[src/rtl/ser2par_collect.sv]
// rtl/ser2par_collect.sv - packs DWO-bit words into one DWI-bit vector behind a collect + hold stage pair
module ser2par_collect #(
   parameter  int DWI = 7*32,
   parameter  int DWO = 32,
   localparam int NW  = DWI/DWO,
   localparam int CW  = $clog2(NW+1)
) (
   input  logic           clk,
   input  logic           rst_n,
   input  logic           in_valid,
   output logic           in_ready,
   input  logic [DWO-1:0] in_data,
   input  logic           in_last,
   output logic           out_valid,
   input  logic           out_ready,
   output logic [DWI-1:0] out_data,
   output logic [CW-1:0]  out_cnt
);

   typedef enum logic {S_COLLECT, S_PEND} state_t;

   state_t         state, state_nx;
   logic           rdy_en;
   logic [DWI-1:0] coll_data;
   logic [DWI-1:0] grp_data;
   logic [CW-1:0]  cnt;
   logic [CW-1:0]  cnt_inc;
   logic           accept;
   logic           complete;
   logic           free;
   logic           xfer_pend;
   logic           xfer_new;

   // rdy_en keeps in_ready low while reset is held and for the release edge itself
   assign in_ready  = rdy_en & (state == S_COLLECT);
   assign accept    = in_valid & in_ready;
   assign cnt_inc   = cnt + CW'(1);
   assign complete  = accept & (in_last | (cnt == CW'(NW-1)));
   assign free      = !out_valid | out_ready;
   assign xfer_pend = (state == S_PEND) & free;
   assign xfer_new  = complete & free;

   always_comb begin
      grp_data = coll_data;
      for (int k = 0; k < NW; k++) begin
         if (cnt == CW'(k)) grp_data[k*DWO +: DWO] = in_data;
      end
   end

   always_comb begin
      state_nx = state;
      case (state)
         S_COLLECT: if (complete && !free) state_nx = S_PEND;
         S_PEND:    if (free)              state_nx = S_COLLECT;
         default:                          state_nx = S_COLLECT;
      endcase
   end

   always_ff @(posedge clk or negedge rst_n) begin
      if (!rst_n) begin
         state  <= S_COLLECT;
         rdy_en <= 1'b0;
      end else begin
         state  <= state_nx;
         rdy_en <= 1'b1;
      end
   end

   // A pending group and a new accept are mutually exclusive since in_ready is low in S_PEND
   always_ff @(posedge clk or negedge rst_n) begin
      if (!rst_n) begin
         coll_data <= '0;
         cnt       <= '0;
         out_data  <= '0;
         out_cnt   <= '0;
         out_valid <= 1'b0;
      end else if (xfer_pend) begin
         out_data  <= coll_data;
         out_cnt   <= cnt;
         out_valid <= 1'b1;
         coll_data <= '0;
         cnt       <= '0;
      end else if (xfer_new) begin
         out_data  <= grp_data;
         out_cnt   <= cnt_inc;
         out_valid <= 1'b1;
         coll_data <= '0;
         cnt       <= '0;
      end else begin
         if (accept) begin
            coll_data <= grp_data;
            cnt       <= cnt_inc;
         end
         if (out_ready) out_valid <= 1'b0;
      end
   end

endmodule

[config.mk]
export PLATFORM = asap7
export DESIGN_NAME = ser2par_collect
export DESIGN_NICKNAME = d
export VERILOG_FILES = /design/src/rtl/ser2par_collect.sv
export SDC_FILE = /design/constraint.sdc
export NUM_CORES = 1
export LEC_CHECK = 0
export BUFFER_PORTS_ARGS = -buffer_cell BUFx2_ASAP7_75t_R
export CORE_MARGIN = 2
export CORE_UTILIZATION = 30
export CORNER = WC
export DETAILED_ROUTE_END_ITERATION = 8
export GPL_ROUTABILITY_DRIVEN = 0
export PLACE_DENSITY = 0.5
export SLEW_MARGIN = 20
export SYNTH_ARGS = -nofsm -noshare
export SYNTH_HDL_FRONTEND = slang
export SYNTH_SLANG_ARGS = --single-unit
[constraint.sdc]
# times in ps, capacitances in fF
create_clock -name clk -period 730 [get_ports clk]
set_input_delay 73 -clock clk [delete_from_list [all_inputs] [get_ports clk]]
set_output_delay 73 -clock clk [all_outputs]
set_load 0.5 [all_outputs]
After elaboration in Yosys (flattened, before gate mapping)

Index checks and enable logic that the tools add are counted.

Add/sub/neg operators: 1
Equal/unequal tests: 6
Mux-type cells: 23
Bitwise logic cells: 8
Reductions and logical operators: 7

Operator list:

| kind                                          | number |
|---|---|
| 2-to-1 mux 224 bit                            | 5 |
| 2-to-1 mux 32 bit                             | 7 |
| 2-to-1 mux 3 bit                              | 5 |
| == test 3 bit, second input constant          | 3 |
| == test 3 x 2 -> 1 bit, second input constant | 2 |
| nonzero test 3 bit                            | 2 |
| bitwise AND 1 bit                             | 5 |
| 2-to-1 mux 1 bit                              | 5 |
| adder 3 x 1 -> 3 bit, second input constant   | 1 |
| == test 3 x 1 -> 1 bit, second input constant | 1 |
| logical NOT 3 bit                             | 1 |
| logical NOT 1 bit                             | 2 |
| OR 1 bit                                      | 2 |
| one-hot mux 1 bit (2 select lines)            | 1 |
| nonzero test 2 bit                            | 1 |
| logical AND 1 bit                             | 1 |
| NOT 1 bit                                     | 1 |

Register bits: 457
Input bits: 37
Output and inout port bits: 229
Logic and storage cells: 52

Depth between registers and ports, before layout

Gate-level depths: netlist of the first run.

Depth after elaboration: 7
Gate-level depth with buffers: 10
Mapped depth without buffers: 5

Worst setup path after synthesis of the first run

Ideal clock, no wire load.

Path kind: register -> register
Start: register out_valid
End: register out_data[0]
Arrival: 415.6 ps
Setup slack: 276.6 ps
Cell stages (with the launch flop): 9
Period minus slack after synthesis: 453.4 ps
Cells stage by stage: DFFASRHQNx1 OR2x2 BUFx6f AND2x4 AO21x2 BUFx12f BUFx12f OA211x2 AOI21x1

Word-level cells in the longest chain between the ends: 4

RTL lines:

| item                                                     | RTL line | RTL |
|---|---|---|
| from (decl)                                              | 14       | `output logic out_valid,` |
| from (signal assigned)                                   | 76       | `out_valid <= 1'b0;` |
| from (signal assigned)                                   | 80       | `out_valid <= 1'b1;` |
| from (signal assigned)                                   | 86       | `out_valid <= 1'b1;` |
| logical NOT 1 bit *                                      | 39       | `assign free = !out_valid \| out_ready;` |
| OR 1 bit *                                               | 39       |  |
| bitwise AND 1 bit (on tied branches)                     | 40, 41   |  |
| 2-to-1 mux 224 bit or nonzero test 2 bit (tied branches) | --       |  |
| to (signal assigned)                                     | 78       | `out_data <= coll_data;` |
| to (signal assigned)                                     | 84       | `out_data <= grp_data;` |
| to (decl)                                                | 16       | `output logic [DWI-1:0] out_data,` |

Mark *: on every way between the ends. The rest lies on a longest branch, timed or not.
A chain may end at the register's enable or synchronous reset.

Worst setup path in the final report of the first run

Start: register cnt[2]
End: register coll_data[7]

Word-level cells in the longest chain between the ends: 6

RTL lines:

| item                   | RTL line | RTL |
|---|---|---|
| from (decl)            | 26       | `logic [CW-1:0] cnt;` |
| from (signal assigned) | 92       | `cnt <= cnt_inc;` |
| == test 3 bit          | 38       | `assign complete = accept & (in_last \| (cnt == CW'(NW-1)));` |
| OR 1 bit               | 38       |  |
| bitwise AND 1 bit      | 38       |  |
| bitwise AND 1 bit      | 41       | `assign xfer_new = complete & free;` |
| 2-to-1 mux 224 bit     | 83       | `end else if (xfer_new) begin` |
| 2-to-1 mux 224 bit     | 77       | `end else if (xfer_pend) begin` |
| to (signal assigned)   | 91       | `coll_data <= grp_data;` |
| to (decl)              | 24       | `logic [DWI-1:0] coll_data;` |

Parallel ways exist; a longest one is shown, timed or not. The select of a mux whose other input is x is not followed.

==> results of run 1 <==
synthesized netlist by cell type (all sizes together):
| cell type | number |
|---|---|
| AND2 | 7 |
| OR3 | 37 |
| OAI21 | 3 |
| OA22 | 1 |
| OR2 | 2 |
| XNOR2 | 1 |
| OA211 | 228 |
| DFFASRHQN | 457 |
| AO21 | 2 |
| INV | 495 |
| BUF | 442 |
| NOR2 | 6 |
| OA31 | 1 |
| AOI21 | 224 |
| AND4 | 1 |
| OAI22 | 1 |
| AO32 | 224 |
| TIEHI | 1 |
| AO31 | 1 |
| NAND2 | 197 |
| OA21 | 45 |
| AND3 | 9 |
| OR4 | 1 |
registers in the layout, summed over array words and instances, names as in the netlist:
name	cells
coll_data	224
out_data	224
state	1
rdy_en	1
out_cnt	3
cnt	3
out_valid	1
cell families after synthesis:
| logic type | count (synthesis) | share of synthesized area [%] |
|---|---|---|
| flip-flops | 457 | 50.9 |
| XOR/XNOR | 1 | 0.0471 |
| AND/OR/NAND/NOR | 260 | 6.78 |
| buffers and inverters | 937 | 17.3 |
| AO/OA/AOI/OAI | 730 | 24.9 |
| other | 1 | 0.0129 |
layer usage:
layer	track usage [%]	vias to the layer above	share of wire, %
M1	-	8026	-
M2	17.5	13500	39
M3	14.9	1443	49
M4	2.08	218	9.5
M5	1.63	4	3.2
M6	0	4	0
M7	0	-	0
what timing repair did:
| action | 4_1_cts | 5_1_grt |
|---|---|---|
| endpoints found under the hold margin | 265 | 3 |
| hold buffers | 33 | 1 |
| setup buffers | 0 | 0 |
report_power, final:
group	total [W]	internal (W)	leakage, nW	switching, W
combinational	0.000744	0.000353	1950	0.000389
sequential	0.00103	0.000863	1010	0.000167
clock	0.000468	0.000257	253	0.000210
total	0.00224	0.00147	3220	0.000766
path summary, 6_finish.rpt:
check | startpoint | end | slack (ps) | depth (start not counted)
worst min register to register | out_data[118] | out_data[118] | 83 | 1
worst max-delay path | cnt[2] | coll_data[7] | 105 | 5
min in group asynchronous | rst_n | out_data[62] | 9 | 3
worst min-delay path | in_data[0] | coll_data[192] | 9 | 2
worst max register to register | cnt[2] | coll_data[7] | 105 | 5
max in group asynchronous | rst_n | out_data[92] | 616 | 3
per-stage QoR:
stage | power [W] | cells | utilization [%] | area [sq um]
6_report | 0.00224 | 3111 | 33.1 | 372
5_1_grt | 0.00235 | 3111 | 33.1 | 372
4_1_cts | 0.00227 | 3106 | 33.0 | 371
3_5_place_dp | 0.00180 | 3021 | 31.7 | 356
3_3_place_gp | 0.00179 | 3021 | 31.7 | 356
2_1_floorplan | 0.00161 | 2843 | - | 360
area by class of cell:
class	instances	area, sq um
Fill cell	5358	753
Sequential cell	457	173
Multi-Input combinational cell	991	108
Timing Repair Buffer	347	27.7
Inverter	495	21.7
Tie cell	458	20.0
Clock buffer	42	11.2
Tap cell	311	9.07
Clock inverter	10	1.06
==> metrics.csv, run 1 <==
stage,metric,value,unit
floorplanning,Ports,266,
critical_path,worst path bufs/invs,1,
power,VDD IR-drop max,1900,uV
grt,"Remaining Overflow, GRT",0,
detailed_routing,Iter 0 DRT Violations,762,
run_status,status,"complete, no violations",
critical_path,max incr delay on CP,143,ps
sta,pins over their slew limit,0,
sta,Worst slew margin,21.1,%
yosys,Synth Warn #,1,
grt,number of global-route vias before repair,20500,
clocking,number of buffers created by CTS,28,
floorplanning,initial core utilization,30.3,%
floorplanning,row cnt,124,
critical_path,worst endpoint required time,856,ps
floorplanning,Die Wd,37.7,microns
critical_path,worst path arrival time,751,ps
layout,most frequent cells in the layout,"INVx1, TIEHIx1, DFFASRHQNx1",
floorplanning,Die Height,37.7,microns
grt,total track usage,7.41,%
sta,Final min period,625,ps
yosys,mean post-synth cell area,0.143,sq um
detailed_routing,M2 Wirelength,3.49,mm
sta,Final Cycle Share,85.6,%
detailed_routing,DRC Markers,0,
layout,P&R area growth vs syn,9.30,%
layout,Antenna Diode Count,0,
clocking,CTS root buf,BUFx8,
critical_path,worst path cell trace,INVx1 > AO31x2 > AO21x2 > NOR2x2 > AO32x1,
clocking,Skew-Pair Late Insertion Delay,147,ps
yosys,synthesized area,340,sq um
place,setup slack at placement,123,ps
grt,largest net degree at the start of global routing,98,
yosys,Synth area leader,DFFASRHQNx1,
floorplanning,Core Region,1120,sq um
detailed_routing,routed wire length,9.05,mm
yosys,Area contributors post-synth,"DFFASRHQNx1, BUFx2, OA211x2",
sta,hold slack,9.31,ps
detailed_routing,first-pass detailed-route iteration total,4,
hold_path,hold crit path type,in -> reg,
detailed_routing,wire per inst,2.91,microns
sta,Final Setup Violations,0,
clocking,clk slew on worst S/H paths,23,ps
critical_path,CP top delay family,compound AO/OA/AOI/OAI gates,
power,Leak,3220,nW
yosys,Syn Inst Count,2386,
clocking,Max Buffers Root-to-Sink,3,
critical_path,Worst setup EP type,flop,
sta,RSZ-0062 raised after global routing,no,
layout,"commonest non-fill, non-tap cell in the layout",INVx1,
place,Post-DP HPWL,6.19,mm
sta,Fmax,1600,MHz
power,PwrDens,6030,nW/um^2
detailed_routing,M4 WL,862,microns
floorplanning,Die ar.,1420,sq um
sta,Final WS setup,105,ps
critical_path,Setup crit start kind,flop,
detailed_routing,post-route ant nets,0,
detailed_routing,routed length on M3,4.40,mm
layout,fin nets,2815,
critical_path,WS Path Type,reg -> reg,
detailed_routing,vias per cell,7.46,
yosys,#FFs+latches synth,457,
sta,Slew @ Worst Pin,253,ps
sta,Setup TNS Final,0,ps
layout,fraction of layout cells with a size suffix above 1,24.7,%
grt,first-pass GRT wire length,13.3,mm
clocking,CTS tree,built,
job,max_cap viols,0,
clocking,# H-tree levels,1,
sta,Hold Fails Final Rpt,0,
critical_path,crit-path max FO,32,
detailed_routing,vias after detailed routing,23200,
clocking,Clock Sinks,457,
place,input/output buffers,265,
yosys,top-area cell type share of the netlist area,50.9,%
critical_path,CP max-delay cell,DFFASRHQNx1,
sta,Clock Skews,17.1,ps
yosys,post-synthesis sequential area ratio,50.9,%
yosys,synth unique cells,32,
Power figures use the tool's default switching activity.
==> run 2: changes to the inputs <==
--- a/config.mk
+++ b/config.mk
@@ -6,7 +6,7 @@
 export NUM_CORES = 1
 export LEC_CHECK = 0
 export BUFFER_PORTS_ARGS = -buffer_cell BUFx2_ASAP7_75t_R
-export CORE_MARGIN = 2
+export CORE_MARGIN = 1
 export CORE_UTILIZATION = 30
 export CORNER = WC
 export DETAILED_ROUTE_END_ITERATION = 8
==> metrics.csv, run 2 (same netlist as run 1, synthesis figures left out) <==
stage,metric,value,unit,change
detailed_routing,vias per cell,7.41,,-0.66%
hold_path,hold path cells,2,,unchanged
critical_path,worst path bufs/invs,1,,unchanged
clocking,Skew-Pair Late Insertion Delay,147,ps,about the same
critical_path,worst path cell trace,INVx1 > AO31x2 > AO21x2 > NOR2x2 > AO32x1,,
run_status,status,"complete, no violations",,
floorplanning,row cnt,124,,unchanged
detailed_routing,routed length on M3,4.32,mm,-1.8%
sta,pins over their slew limit,0,,unchanged
sta,Hold Fails Final Rpt,0,,unchanged
detailed_routing,post-route ant nets,0,,unchanged
critical_path,WS Path Type,reg -> reg,,
detailed_routing,Iter 0 DRT Violations,728,,-4.5%
sta,Worst slew margin,29.1,%,+8.0 points
critical_path,CP top delay family,compound AO/OA/AOI/OAI gates,,
layout,"commonest non-fill, non-tap cell in the layout",INVx1,,
critical_path,max incr delay on CP,147,ps,+4 ps
clocking,Max Buffers Root-to-Sink,3,,unchanged
sta,Final min period,621,ps,-4.55 ps
sta,Clock Skews,15.6,ps,-1.43 ps
critical_path,Critical R2R Launch,cnt[2],,
job,max_cap viols,0,,unchanged
place,setup slack at placement,113,ps,-9.68 ps
layout,Antenna Diode Count,0,,unchanged
detailed_routing,M4 WL,731,microns,-15%
critical_path,worst endpoint required time,854,ps,-2 ps
floorplanning,Ports,266,,unchanged
sta,Final Setup Violations,0,,unchanged
critical_path,end of the worst register-to-register path,coll_data[27],,
power,Leak,3230,nW,+0.29%
grt,largest net degree at the start of global routing,97,,-1.0%
sta,Final WS setup,109,ps,+4.55 ps
clocking,CTS root buf,BUFx8,,
floorplanning,Die Wd,35.7,microns,-5.3%
layout,fin nets,2818,,+0.11%
grt,total track usage,8.13,%,+0.72 points
hold_path,hold_sp,in_data[22],,
clocking,Clock Sinks,457,,unchanged
place,Post-DP HPWL,5.84,mm,-5.7%
power,VDD IR-drop max,1800,uV,-5.5%
critical_path,cell count along the critical path,5,,unchanged
place,post-placement cell count,3021,,unchanged
hold_path,hold crit path type,in -> reg,,
critical_path,Worst setup EP type,flop,,
floorplanning,initial core utilization,30.2,%,-0.049 points
detailed_routing,routed wire length,8.81,mm,-2.7%
critical_path,Setup crit start kind,flop,,
power,PwrDens,5960,nW/um^2,-1.2%
critical_path,Reg2Reg Depth,5,,unchanged
sta,Fmax,1610,MHz,+0.73%
clocking,clk slew on worst S/H paths,25,ps,+2 ps
place,input/output buffers,265,,unchanged
hold_path,Hold EP,coll_data[54],,
detailed_routing,M2 Wirelength,3.47,mm,-0.77%
floorplanning,Core Region,1130,sq um,+0.16%
grt,number of global-route vias before repair,20600,,+0.29%
sta,Setup TNS Final,0,ps,unchanged
clocking,number of buffers created by CTS,27,,-3.6%
critical_path,crit-path max FO,32,,unchanged
detailed_routing,first-pass detailed-route iteration total,4,,unchanged
layout,Top Registers,"coll_data (224), out_data (224)",,
critical_path,r2r setup slk,109,ps,+5 ps
critical_path,worst path arrival time,745,ps,-6 ps
floorplanning,Die ar.,1270,sq um,-10%
detailed_routing,vias after detailed routing,23100,,-0.63%
layout,most frequent cells in the layout,"INVx1, TIEHIx1, DFFASRHQNx1",,
clocking,CTS tree,built,,
power,PnR Total Power,0.00222,W,-1.2%
sta,RSZ-0062 raised after global routing,no,,
layout,P&R area growth vs syn,9.29,%,about the same
layout,Finished Layout Cells,3112,,+0.032%
detailed_routing,wire per inst,2.83,microns,-2.7%
grt,"Remaining Overflow, GRT",0,,unchanged
clocking,# H-tree levels,1,,unchanged
detailed_routing,DRC Markers,0,,unchanged
layout,fraction of layout cells with a size suffix above 1,24.7,%,+0.027 points
sta,Final Cycle Share,85.0,%,-0.62 points
floorplanning,Die Height,35.7,microns,-5.3%
grt,first-pass GRT wire length,12.9,mm,-2.8%
critical_path,CP max-delay cell,DFFASRHQNx1,,
sta,Slew @ Worst Pin,227,ps,-25.7 ps
==> run 2: per-stage QoR <==
| stage | cell area (sq um) | hold WS, ps | util, % |
|---|---|---|---|
| after floorplan | 360 | 44.8 | - |
| after global placement | 356 | 83.5 | 31.6 |
| after detailed placement | 356 | 83.9 | 31.6 |
| after CTS | 369 | 0.958 | 32.8 |
| after global routing | 372 | 0.601 | 33.0 |
| final | 372 | 10.5 | 33.0 |
==> run 2: power breakdown <==
part | switching (W) | internal, W
Combinational | 0.000382 | 0.000356
Clock | 0.000210 | 0.000226
Sequential | 0.000175 | 0.000863
Total | 0.000767 | 0.00144
==> run 2: repair_timing <==
action / CTS / global route
hold buffers: 31 / 1
setup buffers: 0 / 0
endpoints found under the setup margin: 0 / 0
endpoints found under the hold margin: 236 / 7
==> run 2: worst reg2reg max path: stages (launching register included) <==
cell and delay [ps]:
DFFASRHQNx1 147, INVx1 74, AO31x2 51, AO21x2 111, NOR2x2 132, AO32x1 86
==> run 2: per-layer routing <==
metal	up-vias	share of wire, %	track usage [%]
M1	8030	-	-
M7	-	0	0
M6	0	0.045	0
M4	220	8.3	1.84
M2	13500	39	19.4
M5	4	3.2	1.71
M3	1346	49	16.6
==> run 2: how the worst max path moves through the flow <==
stage / from / to / slack, ps
after floorplan: out_valid / out_data[0] / 277
after global placement: cnt[2] / coll_data[24] / 121
after detailed placement: cnt[2] / coll_data[24] / 113
after CTS: cnt[2] / coll_data[20] / 101
after global routing: cnt[2] / coll_data[24] / 81
final: cnt[2] / coll_data[27] / 109
==> run 2: layout make-up <==
type                       count  area, sq um
sequential                   457          173
multi-input combinational    991          108
tie                          458         20.0
inverter                     495         21.7
clock buffer                  36         9.71
timing repair buffer         351         28.9
tap                          311         9.07
clock inverter                13         1.31
fill                        5270          754
==> run 3: changes to the inputs <==
--- a/config.mk
+++ b/config.mk
@@ -6,6 +6,7 @@
 export NUM_CORES = 1
 export LEC_CHECK = 0
 export BUFFER_PORTS_ARGS = -buffer_cell BUFx2_ASAP7_75t_R
+export CORE_ASPECT_RATIO = 1.75
 export CORE_MARGIN = 1
 export CORE_UTILIZATION = 30
 export CORNER = WC
==> metrics.csv, run 3 (same netlist as run 1, synthesis figures left out) <==
stage,metric,value,unit,change
run_status,status,"complete, no violations",,
layout,"commonest non-fill, non-tap cell in the layout",INVx1,,
critical_path,worst path arrival time,702,ps,-42 ps
clocking,Clock Sinks,457,,unchanged
sta,pins over their slew limit,0,,unchanged
critical_path,max incr delay on CP,138,ps,-9 ps
layout,fin nets,2784,,-1.2%
layout,Antenna Diode Count,0,,unchanged
clocking,# H-tree levels,1,,unchanged
clocking,CTS root buf,BUFx16f,,
detailed_routing,post-route ant nets,0,,unchanged
sta,Final Cycle Share,85.5,%,+0.44 points
detailed_routing,first-pass detailed-route iteration total,6,,+2
detailed_routing,M2 Wirelength,3.18,mm,-8.3%
power,Int Pwr,0.00152,W,+5.0%
clocking,CTS tree,built,,
floorplanning,initial core utilization,30.3,%,+0.067 points
grt,number of global-route vias before repair,20400,,-1.0%
power,VDD IR-drop max,2200,uV,+22%
clocking,Max Buffers Root-to-Sink,3,,unchanged
layout,P&R area growth vs syn,10.1,%,
place,setup slack at placement,127,ps,+13.7 ps
power,Logic pwr share,32.0,%,-1.4 points
grt,largest net degree at the start of global routing,106,,+9.3%
critical_path,crit-path max FO,100,,+210%
floorplanning,row cnt,164,,+32%
grt,first-pass GRT wire length,12.6,mm,-2.2%
power,switching pwr,0.000767,W,about the same
place,Post-DP HPWL,5.80,mm,-0.65%
detailed_routing,wire per inst,2.70,microns,-4.7%
layout,most frequent cells in the layout,"INVx1, TIEHIx1, DFFASRHQNx1",,
layout,final instance area,375,sq um,+0.78%
layout,Top Registers,"coll_data (224), out_data (224)",,
sta,Final Setup Violations,0,,unchanged
power,sw frac,33.5,%,-1.1 points
grt,total track usage,7.82,%,-0.30 points
floorplanning,Ports,266,,unchanged
sta,Hold Fails Final Rpt,0,,unchanged
power,register share of total power,45.4,%,-1.5 points
critical_path,Worst setup EP type,flop,,
sta,Clock Skews,10.4,ps,-5.18 ps
clocking,Skew-Pair Late Insertion Delay,116,ps,-31 ps
layout,fraction of layout cells with a size suffix above 1,23.8,%,-0.95 points
sta,Slew @ Worst Pin,253,ps,+26.3 ps
floorplanning,Core Region,1120,sq um,-0.22%
detailed_routing,M4 WL,806,microns,+10%
detailed_routing,vias per cell,7.09,,-4.3%
floorplanning,Die Height,46.6,microns,+30%
hold_path,hold_sp,out_ready,,
power,Leak,3240,nW,+0.44%
detailed_routing,Iter 0 DRT Violations,685,,-5.9%
critical_path,CP max-delay cell,DFFASRHQNx1,,
critical_path,Reg2Reg Depth,6,,+1
detailed_routing,routed length on M3,4.31,mm,-0.12%
critical_path,end of the worst register-to-register path,coll_data[40],,
detailed_routing,routed wire length,8.57,mm,-2.7%
critical_path,worst path cell trace,INVx2 > OR3x1 > NAND2x2 > OA21x2 > BUFx5 > AO32x1,,
clocking,number of buffers created by CTS,26,,-3.7%
critical_path,worst endpoint required time,808,ps,-45 ps
critical_path,Setup crit start kind,flop,,
place,Placed Area,359,sq um,+0.73%
sta,Final WS setup,106,ps,-3.18 ps
sta,Worst slew margin,20.9,%,-8.2 points
floorplanning,Die ar.,1280,sq um,+0.42%
sta,Fmax,1600,MHz,-0.51%
power,clock share of power,22.6,%,+2.9 points
job,max_cap viols,0,,unchanged
detailed_routing,vias after detailed routing,22500,,-2.3%
hold_path,hold crit path type,in -> reg,,
hold_path,Hold EP,out_valid,,
critical_path,r2r setup slk,106,ps,-3 ps
sta,Final min period,624,ps,+3.18 ps
sta,Setup TNS Final,0,ps,unchanged
power,PwrDens,6100,nW/um^2,+2.4%
clocking,clk slew on worst S/H paths,24,ps,about the same
floorplanning,Die Wd,27.5,microns,-23%
critical_path,WS Path Type,reg -> reg,,
place,input/output buffers,265,,unchanged
critical_path,Critical R2R Launch,state,,
detailed_routing,DRC Markers,0,,unchanged
sta,RSZ-0062 raised after global routing,no,,
hold_path,hold path cells,3,,+1
grt,"Remaining Overflow, GRT",0,,unchanged
[run 3: power groups by stage]
| stage | sequential [W] | clock (W) | combinational (W) |
|---|---|---|---|
| after global placement | 0.00105 | 0 | 0.000732 |
| after global routing | 0.00106 | 0.000544 | 0.000788 |
| final | 0.00104 | 0.000517 | 0.000731 |
| after CTS | 0.00104 | 0.000527 | 0.000742 |
| after detailed placement | 0.00105 | 0 | 0.000738 |
| after floorplan | 0.00101 | 0 | 0.000604 |
[run 3: critical path, delay by kind of cell, from the launching register on]
family	cells	cell delay [ps]
AND/OR/NAND/NOR	2	159
flip-flops	1	138
buffers and inverters	2	137
AO/OA/AOI/OAI	2	106
[run 3: area by class of cell]
type                       count  area, sq um
inverter                     495         21.7
fill                        5282          749
sequential                   457          173
timing repair buffer         318         25.9
tap                          411         12.0
clock inverter                15         2.06
tie                          458         20.0
multi-input combinational    991          108
clock buffer                  32         11.9
[run 3: worst max path at each step]
stage	slack (ps)	cells after the start	to	from
floorplan	277	8	out_data[0]	out_valid
global placement	135	6	coll_data[24]	state
detailed placement	127	6	coll_data[24]	state
CTS	124	6	coll_data[158]	state
global route	93	6	coll_data[169]	state
finish	106	6	coll_data[40]	state
[run 3: per-stage QoR]
stage	total power, W	cells	hold WS, ps	util [%]
final	0.00229	3177	15.1	33.3
after global routing	0.00239	3177	9.38	33.3
after CTS	0.00231	3171	5.72	33.2
after detailed placement	0.00179	3120	83.9	31.9
after global placement	0.00178	3120	83.6	31.9
after floorplan	0.00161	2843	44.8	-
[run 3: what timing repair did]
item / CTS / global route
hold endpoints to repair: 62 / 0
hold buffers: 4 / 0
setup buffers: 0 / 0
[run 3: layer usage]
| metal | vias up | track usage (%) | share of wire [%] |
|---|---|---|---|
| M1 | 7961 | - | - |
| M4 | 172 | 2.03 | 9.4 |
| M5 | 8 | 1.80 | 3.2 |
| M6 | 0 | 0 | 0 |
| M3 | 1348 | 16.4 | 50 |
| M7 | - | 0 | 0 |
| M2 | 13000 | 17.8 | 37 |
